`config.mk`:
```
export PLATFORM = asap7
export DESIGN_NAME = jtkunio_romrsp
export DESIGN_NICKNAME = d
export VERILOG_FILES = /design/src/rtl/jtkunio_romrsp_pkg.sv /design/src/rtl/jtkunio_romrsp_slot.sv /design/src/rtl/jtkunio_romrsp.sv
export SDC_FILE = /design/constraint.sdc
export NUM_CORES = 1
export LEC_CHECK = 0
export BUFFER_PORTS_ARGS = -buffer_cell BUFx4_ASAP7_75t_R
export CORE_ASPECT_RATIO = 0.6
export CORE_UTILIZATION = 37
export CORNER = TC
export DETAILED_ROUTE_END_ITERATION = 6
export HOLD_SLACK_MARGIN = 10.0
export SYNTH_ARGS = -nofsm -noshare
export SYNTH_HDL_FRONTEND = slang
export SYNTH_SLANG_ARGS = --single-unit
```
`constraint.sdc`:
```
# times in ps, capacitances in fF
create_clock -name clk -period 965 [get_ports clk]
set_input_delay 48.25 -clock clk [delete_from_list [all_inputs] [get_ports clk]]
set_output_delay 48.25 -clock clk [all_outputs]
set_load 0.5 [all_outputs]
```
`src/rtl/jtkunio_romrsp_pkg.sv`:
```
// Shared types and widths for the graphics ROM response block.
package jtkunio_romrsp_pkg;

  localparam int unsigned AW_CHAR  = 14;
  localparam int unsigned AW_SCR   = 17;
  localparam int unsigned AW_OBJ   = 18;
  localparam int unsigned SDRAM_AW = 22;
  localparam int unsigned DW       = 32;

  typedef enum logic [1:0] {
    SLOT_CHAR = 2'd0,
    SLOT_SCR  = 2'd1,
    SLOT_OBJ  = 2'd2
  } slot_e;

  typedef enum logic [1:0] {
    IDLE     = 2'd0,
    WAIT_ACK = 2'd1,
    WAIT_RDY = 2'd2
  } state_e;

  // Round-robin successor: char -> scr -> obj -> char.
  function automatic slot_e slot_next(slot_e s);
    case (s)
      SLOT_CHAR: return SLOT_SCR;
      SLOT_SCR:  return SLOT_OBJ;
      default:   return SLOT_CHAR;
    endcase
  endfunction

endpackage

```
`src/rtl/jtkunio_romrsp_slot.sv`:
```
// One-word cache for a single ROM client: tag, valid, data and the hit compare.
module jtkunio_romrsp_slot
  import jtkunio_romrsp_pkg::*;
#(
  parameter int unsigned AW = 14
) (
  input  logic          clk,
  input  logic          rst,
  input  logic          req_i,
  input  logic [AW-1:0] addr_i,
  input  logic          wr_i,
  input  logic [AW-1:0] wr_tag_i,
  input  logic [DW-1:0] wr_data_i,
  output logic [DW-1:0] data_o,
  output logic          ok_o,
  output logic          miss_o
);

  logic          valid_q;
  logic [AW-1:0] tag_q;
  logic [DW-1:0] data_q;

  // Cache line update: filled only when the fetch for this slot returns.
  always_ff @(posedge clk or posedge rst) begin
    if (rst) begin
      valid_q <= 1'b0;
      tag_q   <= '0;
      data_q  <= '0;
    end else if (wr_i) begin
      valid_q <= 1'b1;
      tag_q   <= wr_tag_i;
      data_q  <= wr_data_i;
    end
  end

  // Zero-latency hit test against the live address.
  always_comb begin
    ok_o   = req_i & valid_q & (tag_q == addr_i);
    miss_o = req_i & ~ok_o;
    data_o = data_q;
  end

endmodule

```
`src/rtl/jtkunio_romrsp.sv`:
```
// Graphics ROM response: three cached slots sharing one SDRAM read port.
// Optional build macro JTKUNIO_ROMRSP_STATS_EN adds miss/latency statistics.
module jtkunio_romrsp
  import jtkunio_romrsp_pkg::*;
#(
  parameter logic [SDRAM_AW-1:0] CHAR_OFFSET = 22'h00_0000,
  parameter logic [SDRAM_AW-1:0] SCR_OFFSET  = 22'h00_4000,
  parameter logic [SDRAM_AW-1:0] OBJ_OFFSET  = 22'h02_4000
) (
  input  logic                clk,
  input  logic                rst,
`ifdef JTKUNIO_ROMRSP_STATS_EN
  input  logic [1:0]          st_sel_i,
  output logic [7:0]          st_dout_o,
`endif
  input  logic [AW_CHAR-1:0]  char_addr_i,
  output logic [DW-1:0]       char_data_o,
  output logic                char_ok_o,
  input  logic [AW_SCR-1:0]   scr_addr_i,
  output logic [DW-1:0]       scr_data_o,
  output logic                scr_ok_o,
  input  logic                obj_cs_i,
  input  logic [AW_OBJ-1:0]   obj_addr_i,
  output logic [DW-1:0]       obj_data_o,
  output logic                obj_ok_o,
  output logic [SDRAM_AW-1:0] sdram_addr_o,
  output logic                sdram_req_o,
  input  logic                sdram_ack_i,
  input  logic                sdram_rdy_i,
  input  logic [DW-1:0]       sdram_din_i
);

  state_e              state_q, state_d;
  slot_e               ptr_q, ptr_d;
  slot_e               cur_q, cur_d;
  slot_e               c0, c1, c2, pick;
  logic [AW_OBJ-1:0]   tag_q, tag_d;
  logic [SDRAM_AW-1:0] addr_q, addr_d;
  logic                req_q, req_d;
  logic                store;
  logic [2:0]          miss;
  logic [2:0]          wr;

  jtkunio_romrsp_slot #(.AW(AW_CHAR)) u_char (
    .clk      (clk),
    .rst      (rst),
    .req_i    (1'b1),
    .addr_i   (char_addr_i),
    .wr_i     (wr[SLOT_CHAR]),
    .wr_tag_i (tag_q[AW_CHAR-1:0]),
    .wr_data_i(sdram_din_i),
    .data_o   (char_data_o),
    .ok_o     (char_ok_o),
    .miss_o   (miss[SLOT_CHAR])
  );

  jtkunio_romrsp_slot #(.AW(AW_SCR)) u_scr (
    .clk      (clk),
    .rst      (rst),
    .req_i    (1'b1),
    .addr_i   (scr_addr_i),
    .wr_i     (wr[SLOT_SCR]),
    .wr_tag_i (tag_q[AW_SCR-1:0]),
    .wr_data_i(sdram_din_i),
    .data_o   (scr_data_o),
    .ok_o     (scr_ok_o),
    .miss_o   (miss[SLOT_SCR])
  );

  jtkunio_romrsp_slot #(.AW(AW_OBJ)) u_obj (
    .clk      (clk),
    .rst      (rst),
    .req_i    (obj_cs_i),
    .addr_i   (obj_addr_i),
    .wr_i     (wr[SLOT_OBJ]),
    .wr_tag_i (tag_q),
    .wr_data_i(sdram_din_i),
    .data_o   (obj_data_o),
    .ok_o     (obj_ok_o),
    .miss_o   (miss[SLOT_OBJ])
  );

  // Arbiter/FSM state registers.
  always_ff @(posedge clk or posedge rst) begin
    if (rst) begin
      state_q <= IDLE;
      ptr_q   <= SLOT_CHAR;
      cur_q   <= SLOT_CHAR;
      tag_q   <= '0;
      addr_q  <= '0;
      req_q   <= 1'b0;
    end else begin
      state_q <= state_d;
      ptr_q   <= ptr_d;
      cur_q   <= cur_d;
      tag_q   <= tag_d;
      addr_q  <= addr_d;
      req_q   <= req_d;
    end
  end

  // Round-robin pick, request launch and response handling.
  always_comb begin
    state_d = state_q;
    ptr_d   = ptr_q;
    cur_d   = cur_q;
    tag_d   = tag_q;
    addr_d  = addr_q;
    req_d   = req_q;
    store   = 1'b0;
    wr      = 3'b000;
    c0      = ptr_q;
    c1      = slot_next(c0);
    c2      = slot_next(c1);
    if (miss[c0])      pick = c0;
    else if (miss[c1]) pick = c1;
    else               pick = c2;

    unique case (state_q)
      IDLE: begin
        if (|miss) begin
          cur_d   = pick;
          req_d   = 1'b1;
          state_d = WAIT_ACK;
          // The tag is taken at launch so a later address change cannot alias the data.
          case (pick)
            SLOT_SCR: begin
              tag_d  = AW_OBJ'(scr_addr_i);
              addr_d = SCR_OFFSET + SDRAM_AW'(scr_addr_i);
            end
            SLOT_OBJ: begin
              tag_d  = obj_addr_i;
              addr_d = OBJ_OFFSET + SDRAM_AW'(obj_addr_i);
            end
            default: begin
              tag_d  = AW_OBJ'(char_addr_i);
              addr_d = CHAR_OFFSET + SDRAM_AW'(char_addr_i);
            end
          endcase
        end
      end
      WAIT_ACK: begin
        if (sdram_ack_i) begin
          req_d = 1'b0;
          if (sdram_rdy_i) store = 1'b1;
          else             state_d = WAIT_RDY;
        end
      end
      WAIT_RDY: begin
        if (sdram_rdy_i) store = 1'b1;
      end
      default: state_d = IDLE;
    endcase

    if (store) begin
      state_d    = IDLE;
      ptr_d      = slot_next(cur_q);
      wr[cur_q]  = 1'b1;
    end
  end

  assign sdram_addr_o = addr_q;
  assign sdram_req_o  = req_q;

`ifdef JTKUNIO_ROMRSP_STATS_EN
  logic [15:0] miss_cnt_q [3];
  logic [15:0] lat_cnt_q;
  logic [15:0] lat_last_q;
  logic [7:0]  st_dout_q;
  logic        launch;

  assign launch = (state_q == IDLE) && (state_d == WAIT_ACK);

  // Saturating miss counters, fetch latency capture and registered readout.
  always_ff @(posedge clk or posedge rst) begin
    if (rst) begin
      for (int i = 0; i < 3; i++) miss_cnt_q[i] <= '0;
      lat_cnt_q  <= '0;
      lat_last_q <= '0;
      st_dout_q  <= '0;
    end else begin
      if (launch && miss_cnt_q[cur_d] != 16'hFFFF) begin
        miss_cnt_q[cur_d] <= miss_cnt_q[cur_d] + 16'd1;
      end
      if (launch) begin
        lat_cnt_q <= 16'd1;
      end else if (state_q != IDLE && lat_cnt_q != 16'hFFFF) begin
        lat_cnt_q <= lat_cnt_q + 16'd1;
      end
      if (store) lat_last_q <= lat_cnt_q;
      case (st_sel_i)
        2'd0:    st_dout_q <= miss_cnt_q[0][15:8];
        2'd1:    st_dout_q <= miss_cnt_q[1][15:8];
        2'd2:    st_dout_q <= miss_cnt_q[2][15:8];
        default: st_dout_q <= lat_last_q[15:8];
      endcase
    end
  end

  assign st_dout_o = st_dout_q;
`endif

endmodule

```
**Word level (Yosys, flattened, before mapping)**

Index checks and enable logic that the tools add are counted.

- Register bits: 195
- Output and inout bits: 122
- Logic and storage cells: 80

- Equal/unequal tests: 16
- Bitwise gates (word level): 8
- Order comparisons: 4
- Add/sub/neg operators: 2
- Reduce and logical (&&, ||, !) cells: 10
- Mux-type cells: 25

Operator list:

| cell | count |
|---|---|
| case mux 19 bit (2 select lines) | 1 |
| case mux 18 bit (2 select lines) | 1 |
| adder 18 x 18 -> 19 bit, first input constant | 1 |
| adder 15 x 17 -> 18 bit, first input constant | 1 |
| equality test 18 bit | 1 |
| equality test 17 bit | 1 |
| equality test 14 bit | 1 |
| two-way mux 2 bit | 6 |
| case mux 2 bit (2 select lines) | 3 |
| equality test 2 x 1 -> 1 bit, second input constant | 5 |
| < comparator 2 x 3 -> 1 bit, second input constant | 3 |
| != test 3 bit, second input constant | 3 |
| zero test 2 bit | 4 |
| two-way mux 1 bit | 7 |
| != test 2 bit, second input constant | 3 |
| case mux 2 bit (3 select lines) | 1 |
| AND 1 bit | 5 |
| binary-select mux 1 bit (select 2 bit) | 2 |
| equality test 2 bit, second input constant | 2 |
| case mux 1 bit (2 select lines) | 2 |
| AND reduction 4 bit | 1 |
| two-way mux 3 bit | 1 |
| inverter 1 bit | 3 |
| AND reduction 3 bit | 1 |
| other kinds (6) | 6 |

**Logic depth before layout (Yosys ltp)**

Gate-level depths: netlist (run 1).

- Depth after elaboration: 10
- Gate-level depth with buffers: 10
- Depth with buffers taken out: 7

**Cells and area by module**

Synthesis (run 1) repeated with hierarchy kept, for this count alone.

- Cell total of the unflattened synthesis: 847
- Area total of the unflattened synthesis: 128.333 um^2

Modules (own cells, without submodules):

| module | area each (um^2) | seq. area each (um^2) | instances | cells each |
|---|---|---|---|---|
| jtkunio_romrsp_slot at u_obj | 35.211 | 19.333 | 1 | 229 |
| jtkunio_romrsp_slot at u_scr | 34.423 | 18.954 | 1 | 222 |
| jtkunio_romrsp_slot at u_char | 32.236 | 17.817 | 1 | 207 |
| jtkunio_romrsp | 26.463 | 11.372 | 1 | 189 |

**Worst setup path after synthesis (run 1)**

Ideal clock, no wire load.

- Path kind: flip-flop to flip-flop
- Start: register u_char.tag_q[12]
- End: register tag_q[0]
- Path slack: 631.5 ps
- Arrival time: 314.7 ps
- Stages on the path, launching flop included: 9
- Path buffers: 1
- Setup time: 18.8 ps
- Cell sequence: DFFASRHQNx1 -> OA22x2 -> AND5x1 -> AND4x1 -> AND2x2 -> AO31x2 -> BUFx2 -> AO31x2 -> OA22x2

- Longest elaborated chain between the ends: 9
- Elaborated cells on any way between the ends: 14

Ends and longest elaborated chain:

| element | RTL line | RTL |
|---|---|---|
| start, declared | jtkunio_romrsp_slot.sv:20 | `logic [AW-1:0] tag_q;` |
| start signal, assigned | jtkunio_romrsp_slot.sv:31 | `tag_q <= wr_tag_i;` |
| equality test 14 bit (*) | jtkunio_romrsp_slot.sv:38 | `ok_o = req_i & valid_q & (tag_q == addr_i);` |
| AND 1 bit (*) | jtkunio_romrsp_slot.sv:38 |  |
| inverter 1 bit (*) | jtkunio_romrsp_slot.sv:39 | `miss_o = req_i & ~ok_o;` |
| binary-select mux 1 bit (select 2 bit) | jtkunio_romrsp.sv:116 | `else if (miss[c1]) pick = c1;` |
| two-way mux 1 bit (implied by the code) | jtkunio_romrsp.sv:116 |  |
| two-way mux 2 bit | jtkunio_romrsp.sv:116 |  |
| two-way mux 2 bit | jtkunio_romrsp.sv:115 | `if (miss[c0]) pick = c0;` |
| equality test 2 bit / equality test 2 x 1 -> 1 bit (equally long branches) | jtkunio_romrsp.sv:126 | `case (pick)` |
| case mux 18 bit (2 select lines) | jtkunio_romrsp.sv:126 |  |
| end signal, assigned | jtkunio_romrsp.sv:96 | `tag_q <= tag_d;` |
| end, declared | jtkunio_romrsp.sv:37 | `logic [AW_OBJ-1:0] tag_q, tag_d;` |

Every way passes the cells marked *; elsewhere a longest branch is shown, timed or not. The select of a mux whose other input is x is not followed.
A chain may end at the register's enable or synchronous reset.

**Final worst setup path (run 1)**

- Start: register state_q[0]
- End: register u_scr.tag_q[5]

- Longest elaborated chain between the ends: 3
- Elaborated cells on any way between the ends: 4

Ends and longest elaborated chain:

| element | RTL line | RTL |
|---|---|---|
| start, declared | jtkunio_romrsp.sv:33 | `state_e state_q, state_d;` |
| start signal, assigned | jtkunio_romrsp.sv:93 | `state_q <= state_d;` |
| equality test 2 bit / equality test 2 x 1 -> 1 bit (equally long branches) | jtkunio_romrsp.sv:119 | `unique case (state_q)` |
| case mux 1 bit (2 select lines) (*) | jtkunio_romrsp.sv:119 |  |
| two-way mux 3 bit (*) | jtkunio_romrsp.sv:155 | `if (store) begin` |
| end signal, assigned | jtkunio_romrsp_slot.sv:31 |  |
| end, declared | jtkunio_romrsp_slot.sv:20 |  |

Every way passes the cells marked *; elsewhere a longest branch is shown, timed or not.

==> flow_metrics.tcl, run 1 <==
set metrics [dict create \
    maxSlewHeadroom_pct 15.9 \
    worstRegToRegCells 8 \
    wl_m3_um 1510 \
    nets 1376 \
    initial_core_util_pct 37.9 \
    fmax_ghz 2.11 \
    grt_pass1_wl_um 5370 \
    drtAntennaViolNets 0 \
    cts_htree_levels 4 \
    die_h_um 16.9 \
    clock_sinks 178 \
    gp_congestion 0.586 \
    m4WireLength_um 406 \
    setup-violations-final 0 \
    hold-path-cell-count 3 \
    fin_worst_skew_ps 9.53 \
    leakage_nw 125 \
    min_period_ps 474 \
    antennaDiodeCount 0 \
    final.period_utilization_pct 49.1 \
    synth_compound_area_share_pct 21.5 \
    hp-start "sdram_ack_i" \
    grt_usage_pct 9.64 \
    synth_comb_area_leader "compound AO/OA/AOI/OAI gates" \
    synth-seq-area-share_pct 49.3 \
    regToRegSetupSlack_ps 491 \
    die_area_um2 453 \
    holdCritPathClass "in2reg" \
    synthSimpleGateAreaFrac_pct 16.7 \
    worst_setup_path_start_kind "flip-flop" \
    numPortBuffers 204 \
    wl_per_cell_um 2.57 \
    clkTransAtPathRegs_ps 14 \
    rsz0062_at_grt "no" \
    die_w_um 26.8 \
    wirelength_m2_um 1560 \
    cts_buffers 17 \
    coreArea_um2 361 \
    cts_tree "done" \
    synth_xor_area_share_pct 4.32 \
    cts-resized-gates 0 \
    worstPathArrival_ps 532 \
    vias_per_cell 7.25 \
    cts_hold_buffers 35 \
    slew_viol_final 0 \
    grt_pass1_vias 9096 \
    syn_area_per_cell_um2 0.151 \
    post-route-drc-count 0 \
    tns_ps 0 \
    clockBufferDepth 2 \
    max-vdd-ir-drop_uv 2000 \
    netlist_instances 907 \
    yosys_warnings 1 \
    required_ps 1023 \
    final_common_cell "BUFx4" \
    cts_setup_buffers 0 \
    io_pins 208 \
    end_kind "flip-flop" \
    r2r_end "u_scr.tag_q[5]" \
    grt_max_degree 106 \
    synth_area_um2 137 \
    clockRootBuffer "BUFx8" \
    num_vias 10200 \
    cap_violations 0 \
    powerDensity_nw_per_um2 7070 \
    crit_type "reg2reg" \
    final_cell_mix "BUFx4, DFFASRHQNx1, TIEHIx1, OA21x2, INVx1" \
    drt-pass1-iter-count 3 \
    routed_wl_um 3620 \
    tightest_slew_ps 269 \
    synthToLayoutAreaGrowth_pct 27.5 \
    hpwlAfterDp_um 2620 \
    status "complete, no violations" \
    synthAdderAreaFrac_pct 0 \
    crit_path_max_fanout 35 \
    synth.distinct_cells 40 \
    post-route-util_pct 48.3 \
    fill_cells 1848 \
    overflow 0 \
    finalHoldViolations 0 \
    drt-initial-drc-count 182 \
    rows 54 \
    clk_latency_ps 82 \
    hold_end "state_q[0]" \
    reg2reg_from "state_q[0]" \
    synth-seq-cells 178 \
    power_w 0.00123 \
    layout-drive-gt1-share_pct 47.1 \
]
==> layout make-up <==
| cell class | count | area (um2) | area share (%) |
|---|---|---|---|
| timing repair buffer | 248 | 24.2 | 13.9 |
| clock inverter | 10 | 1.50 | 0.860 |
| multi-input combinational | 529 | 58.3 | 33.4 |
| clock buffer | 21 | 6.07 | 3.48 |
| tap | 108 | 3.15 | 1.80 |
| sequential | 178 | 67.5 | 38.7 |
| inverter | 135 | 5.95 | 3.41 |
| tie | 181 | 7.92 | 4.54 |
==> power by group <==
| part | internal, W | switching, W |
|---|---|---|
| registers | 0.000380 | 0.0000597 |
| logic | 0.000335 | 0.000219 |
| clock network | 0.000139 | 0.000100 |
| total | 0.000855 | 0.000379 |
==> cells in the mapped netlist <==
| cell | count | area [um2] |
|---|---|---|
| BUFx4f | 2 | 0.233 |
| OA21x2 | 159 | 16.2 |
| AND3x1 | 11 | 0.962 |
| OA31x2 | 1 | 0.219 |
| AND4x1 | 16 | 1.63 |
| NOR2x1 | 1 | 0.0875 |
| NOR2x2 | 1 | 0.146 |
| NAND2x1 | 75 | 6.56 |
| XNOR2x2 | 3 | 0.481 |
| XOR2x2 | 23 | 3.69 |
| XOR2x1 | 10 | 1.75 |
| AO211x2 | 1 | 0.233 |
| OA222x2 | 1 | 0.175 |
| DFFASRHQNx1 | 178 | 67.5 |
| AND4x2 | 3 | 0.350 |
| AND3x2 | 1 | 0.102 |
| AO21x1 | 6 | 0.525 |
| AO31x2 | 15 | 3.50 |
| AND2x2 | 11 | 0.962 |
| OA22x2 | 18 | 2.62 |
| BUFx12f | 1 | 0.262 |
| OA211x2 | 11 | 1.28 |
| AOI21x1 | 3 | 0.350 |
| AND5x1 | 9 | 1.05 |
| OR3x1 | 34 | 2.97 |
| OR2x2 | 81 | 7.09 |
| OR4x1 | 1 | 0.102 |
| AO22x1 | 16 | 2.10 |
| BUFx2 | 54 | 3.94 |
| AND5x2 | 3 | 0.875 |
| AOI211x1 | 1 | 0.175 |
| AO221x1 | 6 | 0.875 |
| INVx1 | 135 | 5.90 |
| BUFx6f | 4 | 0.583 |
| BUFx3 | 2 | 0.175 |
| TIEHIx1 | 1 | 0.0437 |
| OAI21x1 | 1 | 0.117 |
| AO222x2 | 1 | 0.175 |
| AOI22x1 | 6 | 0.875 |
| TIELOx1 | 1 | 0.0437 |
==> critical path: stages, from the launching register on <==
cell         delay (ps)
DFFASRHQNx1          70
INVx1                25
AND3x1               36
OA21x2               33
INVx1                16
OR3x1               118
BUFx3                89
NAND2x1              28
OA21x2               25
==> registers in the layout, summed over array words and instances (netlist names), 5 cells and up <==
| register | count |
|---|---|
| u_scr.data_o | 32 |
| tag_q | 18 |
| u_scr.tag_q | 17 |
| u_obj.data_o | 32 |
| u_char.tag_q | 14 |
| u_char.data_o | 32 |
| sdram_addr_o | 5 |
| u_obj.tag_q | 18 |
==> logic make-up (layout without fill, tap and decap cells) <==
kind of cell | Yosys count | in the layout
AO/OA/AOI/OAI | 246 | 246
XOR/XNOR | 36 | 36
buffers and inverters | 198 | 414
flip-flops | 178 | 178
other | 2 | 181
AND/OR/NAND/NOR | 247 | 247
==> how the worst max path moves through the flow <==
stage | from | endpoint | slack [ps] | cells after the start
floorplan | rst | c0[0] | 431 | 1
global placement | state_q[0] | u_scr.tag_q[8] | 507 | 8
detailed placement | state_q[0] | u_scr.tag_q[6] | 500 | 8
CTS | state_q[0] | u_scr.tag_q[5] | 495 | 8
global route | state_q[0] | u_scr.tag_q[5] | 474 | 8
finish | state_q[0] | u_scr.tag_q[5] | 491 | 8
==> metrics by stage <==
step,hold WS (ps),setup WS (ps),area [um2],instances
global route,11.0,474,175,1410
CTS,10.3,495,174,1409
floorplan,55.0,431,145,1086
finish,15.3,491,175,1410
detailed placement,58.6,500,164,1343
global placement,61.2,507,164,1343
==> routing by layer <==
layer  global-route usage, %  up-vias  share of wire (%)
M7                         0        -                  0
M6                         0        0                  0
M5                      2.53        0                3.7
M4                      4.00      169                 11
M3                      16.4      719                 42
M2                      24.8     5781                 43
M1                         -     3554                  -
No activity file was read; power rests on OpenSTA's default activity.
==> inputs of run 2 (changes only) <==
--- a/config.mk
+++ b/config.mk
@@ -5,6 +5,7 @@
 export SDC_FILE = /design/constraint.sdc
 export NUM_CORES = 1
 export LEC_CHECK = 0
+export ABC_AREA = 1
 export BUFFER_PORTS_ARGS = -buffer_cell BUFx4_ASAP7_75t_R
 export CORE_ASPECT_RATIO = 0.6
 export CORE_UTILIZATION = 37
==> constraint.sdc (replaced) <==
# times in ps, capacitances in fF
create_clock -name clk -period 465 [get_ports clk]
set_input_delay 23.25 -clock clk [delete_from_list [all_inputs] [get_ports clk]]
set_output_delay 23.25 -clock clk [all_outputs]
set_load 0.5 [all_outputs]
==> flow_metrics.tcl, run 2 <==
set metrics [dict create \
    synth-seq-cells 178 \
    rows 57 \
    cts_htree_levels 4 \
    post-route-drc-count 0 \
    num_vias 12000 \
    synth_top_cells_by_count "NOR2x1, INVx1, DFFASRHQNx1" \
    drtAntennaViolNets 0 \
    crit_type "reg2reg" \
    post-route-util_pct 51.1 \
    synthToLayoutAreaGrowth_pct 34.9 \
    slew_viol_final 0 \
    crit_slowest_cell "DFFASRHQNx1" \
    crit_buf_inv 2 \
    status "complete, no violations" \
    synthArstFlopShare_pct 100 \
    cts_setup_buffers 0 \
    clockBufferDepth 2 \
    synth_area_leader_cell "DFFASRHQNx1" \
    max-vdd-ir-drop_uv 4090 \
    numPortBuffers 204 \
    synth_area_leaders "DFFASRHQNx1, NOR2x1, AO21x1, NAND2x1, INVx1" \
    worst_setup_path_start_kind "flip-flop" \
    worst_hold_slack_ps 13.1 \
    worstPathArrival_ps 499 \
    crit_path_max_fanout 9 \
    setup-violations-final 0 \
    initial_core_util_pct 37.9 \
    startpoint "u_scr.tag_q[6]" \
    grt_usage_pct 9.50 \
    leakage_nw 143 \
    fin_worst_skew_ps 8.07 \
    die_w_um 28.2 \
    coreArea_um2 403 \
    grt_pass1_wl_um 5970 \
    synth_ff_type "DFFASRHQNx1" \
    min_period_ps 440 \
    reg2reg_from "u_scr.tag_q[6]" \
    synth_top_area_share_pct 44.2 \
    clock_sinks 178 \
    finalHoldViolations 0 \
    tightest_slew_ps 163 \
    final_cell_mix "NOR2x1, BUFx2, BUFx4, INVx1" \
    antennaDiodeCount 0 \
    cts_hold_buffers 204 \
    powerDensity_nw_per_um2 14600 \
    grt_max_degree 109 \
    drt-pass1-iter-count 4 \
    final.period_utilization_pct 94.6 \
    cp.depth 13 \
    yosys_warnings 1 \
    synth.distinct_cells 32 \
    maxSlewHeadroom_pct 49.1 \
    setup_ws_ps 25.3 \
    fmax_ghz 2.27 \
    clockRootBuffer "BUFx8" \
    synth_most_common_cell "NOR2x1" \
    overflow 0 \
    cts_buffers 17 \
    syn_area_per_cell_um2 0.133 \
    routed_wl_um 3960 \
    worstRegToRegCells 13 \
    end_kind "flip-flop" \
    r2r_end "tag_q[11]" \
    clkTransAtPathRegs_ps 15 \
    crit_top_cell "NOR2x1" \
    drt-initial-drc-count 283 \
    grt_pass1_vias 10700 \
    die_area_um2 500 \
    hp-start "scr_addr_i[2]" \
    tns_ps 0 \
    hpwlAfterDp_um 2890 \
    wl_per_cell_um 2.13 \
    synth-seq-area-share_pct 44.2 \
    io_pins 208 \
    required_ps 524 \
    cts_tree "done" \
    synth_area_um2 153 \
    vias_per_cell 6.47 \
    netlist_instances 1149 \
    wirelength_m2_um 1730 \
    regToRegSetupSlack_ps 25 \
    path_delay_family "simple AND/OR/NAND/NOR gates" \
    setup.worst_path.end "tag_q[11]" \
    pre_cts_ws_ps 53.6 \
    nets 1790 \
    gp_congestion 0.570 \
    max_stage_delay_ps 88 \
    m4WireLength_um 381 \
    cp_cell_sequence "NOR2x2 -> NOR2x1 -> NAND2x1 -> NOR2x1 -> NAND3x1 -> OAI21x1 -> NAND2x1 -> NOR2x1 -> AOI21x1 -> BUFx3 -> NAND3x1 -> AOI21x1 -> BUFx2" \
    layout-drive-gt1-share_pct 33.3 \
    cts-resized-gates 0 \
    wl_m3_um 1680 \
    rsz0062_at_grt "no" \
    cap_violations 0 \
    die_h_um 17.7 \
    clk_latency_ps 81 \
    holdCritPathClass "in2reg" \
]
[run 2: cell types whose count changed in the layout (fill, tap and decap cells not counted), sizes merged, moves of 29 or more]
cell	previous run	this run
NOR2	2	208
INV	143	209
OR3	34	2
NAND2	75	108
OA21	159	53
OR2	81	6
NAND3	0	29
AOI21	3	46
AO21	6	113
OAI21	1	35
BUF	269	446
[run 2: cells by family (layout without fill, tap and decap cells)]
group / count (synthesis) / count (layout) / synth area share, %
simple gates: 398 / 398 / 24.8
buf+inv: 271 / 660 / 9.36
compound gates: 269 / 269 / 18.4
flops: 178 / 178 / 44.2
xor+xnor: 31 / 31 / 3.26
other cells: 2 / 181 / 0.0573
[run 2: worst min-delay path by stage]
stage,endpoint,depth (start not counted)
floorplan,state_q[1],1
global placement,state_q[1],2
detailed placement,state_q[1],2
CTS,tag_q[2],6
global route,sdram_addr_o[15],4
finish,tag_q[2],6
[run 2: per-stage QoR]
| stage | power [W] | area [um2] | std cells |
|---|---|---|---|
| finish | 0.00301 | 206 | 1860 |
| global route | 0.00312 | 206 | 1860 |
| CTS | 0.00301 | 205 | 1855 |
| detailed placement | 0.00240 | 182 | 1619 |
| global placement | 0.00239 | 182 | 1619 |
| floorplan | 0.00200 | 160 | 1328 |
[run 2: worst min-delay path, stage by stage]
cell and delay [ps]:
BUFx4 23, INVx1 9, AOI21x1 9, NOR2x1 13
AOI21x1 10, BUFx2 18
[run 2: area by class of cell]
type / instances / area [um2]
well taps: 143 / 4.17
clock buffers: 18 / 5.48
clock inverters: 14 / 2.71
multi-input cells: 698 / 70.8
inverters: 200 / 8.82
flip-flops and latches: 178 / 67.5
fillers: 2184 / 197
tie cells: 181 / 7.92
repair buffers: 428 / 38.6
[run 2: layer usage]
metal  global-route usage, %  share of wire (%)  vias up
M7                         0                  0        -
M6                         0                  0        0
M5                      2.98                4.3        0
M4                      2.55                9.6      162
M3                      16.1                 42      708
M2                      25.4                 44     6670
M1                         -                  -     4486
[run 2: where the power goes]
| part | leakage [nW] | switching, W | total (W) | internal (W) |
|---|---|---|---|---|
| sequential | 31.7 | 0.000211 | 0.000988 | 0.000778 |
| combinational | 100 | 0.000704 | 0.00152 | 0.000817 |
| clock | 10.9 | 0.000225 | 0.000498 | 0.000273 |
| total | 143 | 0.00114 | 0.00301 | 0.00187 |
==> inputs of run 3 (changes only) <==
--- a/config.mk
+++ b/config.mk
@@ -10,8 +10,10 @@
 export CORE_ASPECT_RATIO = 0.6
 export CORE_UTILIZATION = 37
 export CORNER = TC
+export CTS_BUF_LIST = BUFx4_ASAP7_75t_R BUFx8_ASAP7_75t_R
 export DETAILED_ROUTE_END_ITERATION = 6
 export HOLD_SLACK_MARGIN = 10.0
+export SETUP_SLACK_MARGIN = 20.0
 export SYNTH_ARGS = -nofsm -noshare
 export SYNTH_HDL_FRONTEND = slang
 export SYNTH_SLANG_ARGS = --single-unit
==> flow_metrics.tcl, run 3 (synthesis gave the netlist of run 2 again) <==
set metrics [dict create \
    final.period_utilization_pct 88.1 \
    end_kind "flip-flop" \
    dp.cells 1619 \
    holdCritPathClass "in2reg" \
    die_w_um 28.2 \
    drtAntennaViolNets 0 \
    cap_violations 0 \
    clockRootBuffer "BUFx8" \
    path_delay_family "compound AO/OA/AOI/OAI gates" \
    routed_wl_um 3890 \
    crit_buf_inv 2 \
    final_cell_mix "NOR2x1, BUFx4, INVx1, DFFASRHQNx1, TIEHIx1" \
    finalHoldViolations 0 \
    cts_htree_levels 4 \
    min_period_ps 410 \
    finalNonFillerCells 1783 \
    fmax_ghz 2.44 \
    hpwlAfterDp_um 2890 \
    post-route-drc-count 0 \
    cp_cell_sequence "NAND2x1 -> OAI21x1 -> NOR2x1 -> NAND2x1 -> NOR2x1 -> AOI21x1 -> AOI21x1 -> OAI21x1 -> BUFx6f -> OAI21x1 -> NOR2x1 -> AOI21x1 -> BUFx2" \
    clkTransAtPathRegs_ps 22 \
    io_pins 208 \
    max-vdd-ir-drop_uv 4210 \
    vias_per_cell 6.50 \
    setup-violations-final 0 \
    max_stage_delay_ps 88 \
    overflow 0 \
    rsz0062_at_grt "no" \
    leakage_nw 133 \
    worst_setup_path_start_kind "flip-flop" \
    crit_type "reg2reg" \
    tns_ps 0 \
    clk_latency_ps 68 \
    cp.depth 13 \
    nets 1713 \
    num_vias 11600 \
    grt_pass1_wl_um 5860 \
    setup.worst_path.end "tag_q[9]" \
    startpoint "u_char.tag_q[11]" \
    drt-pass1-iter-count 4 \
    crit_slowest_cell "DFFASRHQNx1" \
    status "complete, no violations" \
    final_common_cell "NOR2x1" \
    grt_max_degree 109 \
    grt_usage_pct 9.36 \
    maxSlewHeadroom_pct 50.7 \
    required_ps 515 \
    fin_worst_skew_ps 6.25 \
    wl_per_cell_um 2.18 \
    die_h_um 17.7 \
    r2r_end "tag_q[9]" \
    clockBufferDepth 2 \
    numPortBuffers 204 \
    gp_congestion 0.570 \
    initial_core_util_pct 37.9 \
    cts_buffers 17 \
    worstRegToRegCells 13 \
    synthToLayoutAreaGrowth_pct 29.7 \
    slew_viol_final 0 \
    powerDensity_nw_per_um2 14200 \
    crit_path_max_fanout 26 \
    reg2reg_from "u_char.tag_q[11]" \
    grt_pass1_vias 10300 \
    cts-resized-gates 0 \
    layout-drive-gt1-share_pct 30.2 \
    worstPathArrival_ps 460 \
    antennaDiodeCount 0 \
    power_w 0.00281 \
    tightest_slew_ps 158 \
    cts_tree "done" \
    regToRegSetupSlack_ps 55 \
    clock_sinks 178 \
    rows 57 \
    drt-initial-drc-count 251 \
    die_area_um2 500 \
    coreArea_um2 403 \
]
run 3: changes by cell type in the layout (fill, tap and decap cells not counted), sizes merged:
cell / change
BUF: -77
run 3: layout make-up:
cell class / instances / area [um2]
Clock inverter: 14 / 2.71
Tie cell: 181 / 7.92
Tap cell: 143 / 4.17
Inverter: 200 / 8.82
Fill cell: 2188 / 205
Timing Repair Buffer: 351 / 33.0
Clock buffer: 18 / 3.15
Multi-Input combinational cell: 698 / 70.8
Sequential cell: 178 / 67.5
run 3: metal layers:
metal | track usage (%) | vias to the layer above | routed length (um)
M7 | 0 | - | 0
M3 | 15.6 | 700 | 1620
M1 | - | 4332 | -
M5 | 2.97 | 2 | 165
M4 | 2.42 | 161 | 395
M2 | 25.4 | 6393 | 1710
M6 | 0 | 0 | 0
run 3: report_power, final:
group          switching (W)  internal, W  leakage, nW  total [W]
registers           0.000210     0.000774         31.7   0.000985
clock network       0.000200     0.000154         6.51   0.000354
logic               0.000689     0.000783         95.0    0.00147
total                0.00110      0.00171          133    0.00281
run 3: how the worst min path moves through the flow:
stage / slack (ps) / start / endpoint / cells past startpoint
6_report: 14 / scr_addr_i[16] / sdram_addr_o[16] / 4
5_1_grt: 10 / scr_addr_i[16] / sdram_addr_o[16] / 4
3_3_place_gp: 44 / sdram_rdy_i / state_q[1] / 2
3_5_place_dp: 45 / sdram_rdy_i / state_q[1] / 2
4_1_cts: 11 / scr_addr_i[15] / sdram_addr_o[16] / 4
2_1_floorplan: 20 / sdram_rdy_i / state_q[1] / 1
run 3: tightest hold or removal path, delay by kind of cell:
| family | cells | cell delay, ps |
|---|---|---|
| buffers and inverters | 2 | 40 |
| XOR/XNOR | 1 | 25 |
| AO/OA/AOI/OAI | 1 | 9 |
run 3: timing repair:
item,CTS,global route
setup endpoints to repair,0,8
setup buffers,0,4
hold buffers,122,4
endpoints found under the hold margin,131,13
run 3: stage by stage:
| stage | area [um2] | utilization, % | hold WS [ps] | setup slack (ps) |
|---|---|---|---|---|
| final | 198 | 49.1 | 13.9 | 55.2 |
| after global routing | 198 | 49.1 | 10.3 | 42.6 |
| after CTS | 197 | 48.8 | 10.9 | 33.5 |
| after detailed placement | 182 | 45.1 | 44.5 | 53.6 |
| after global placement | 182 | 45.1 | 44.4 | 59.9 |
| after floorplan | 160 | - | 20.2 | 105 |
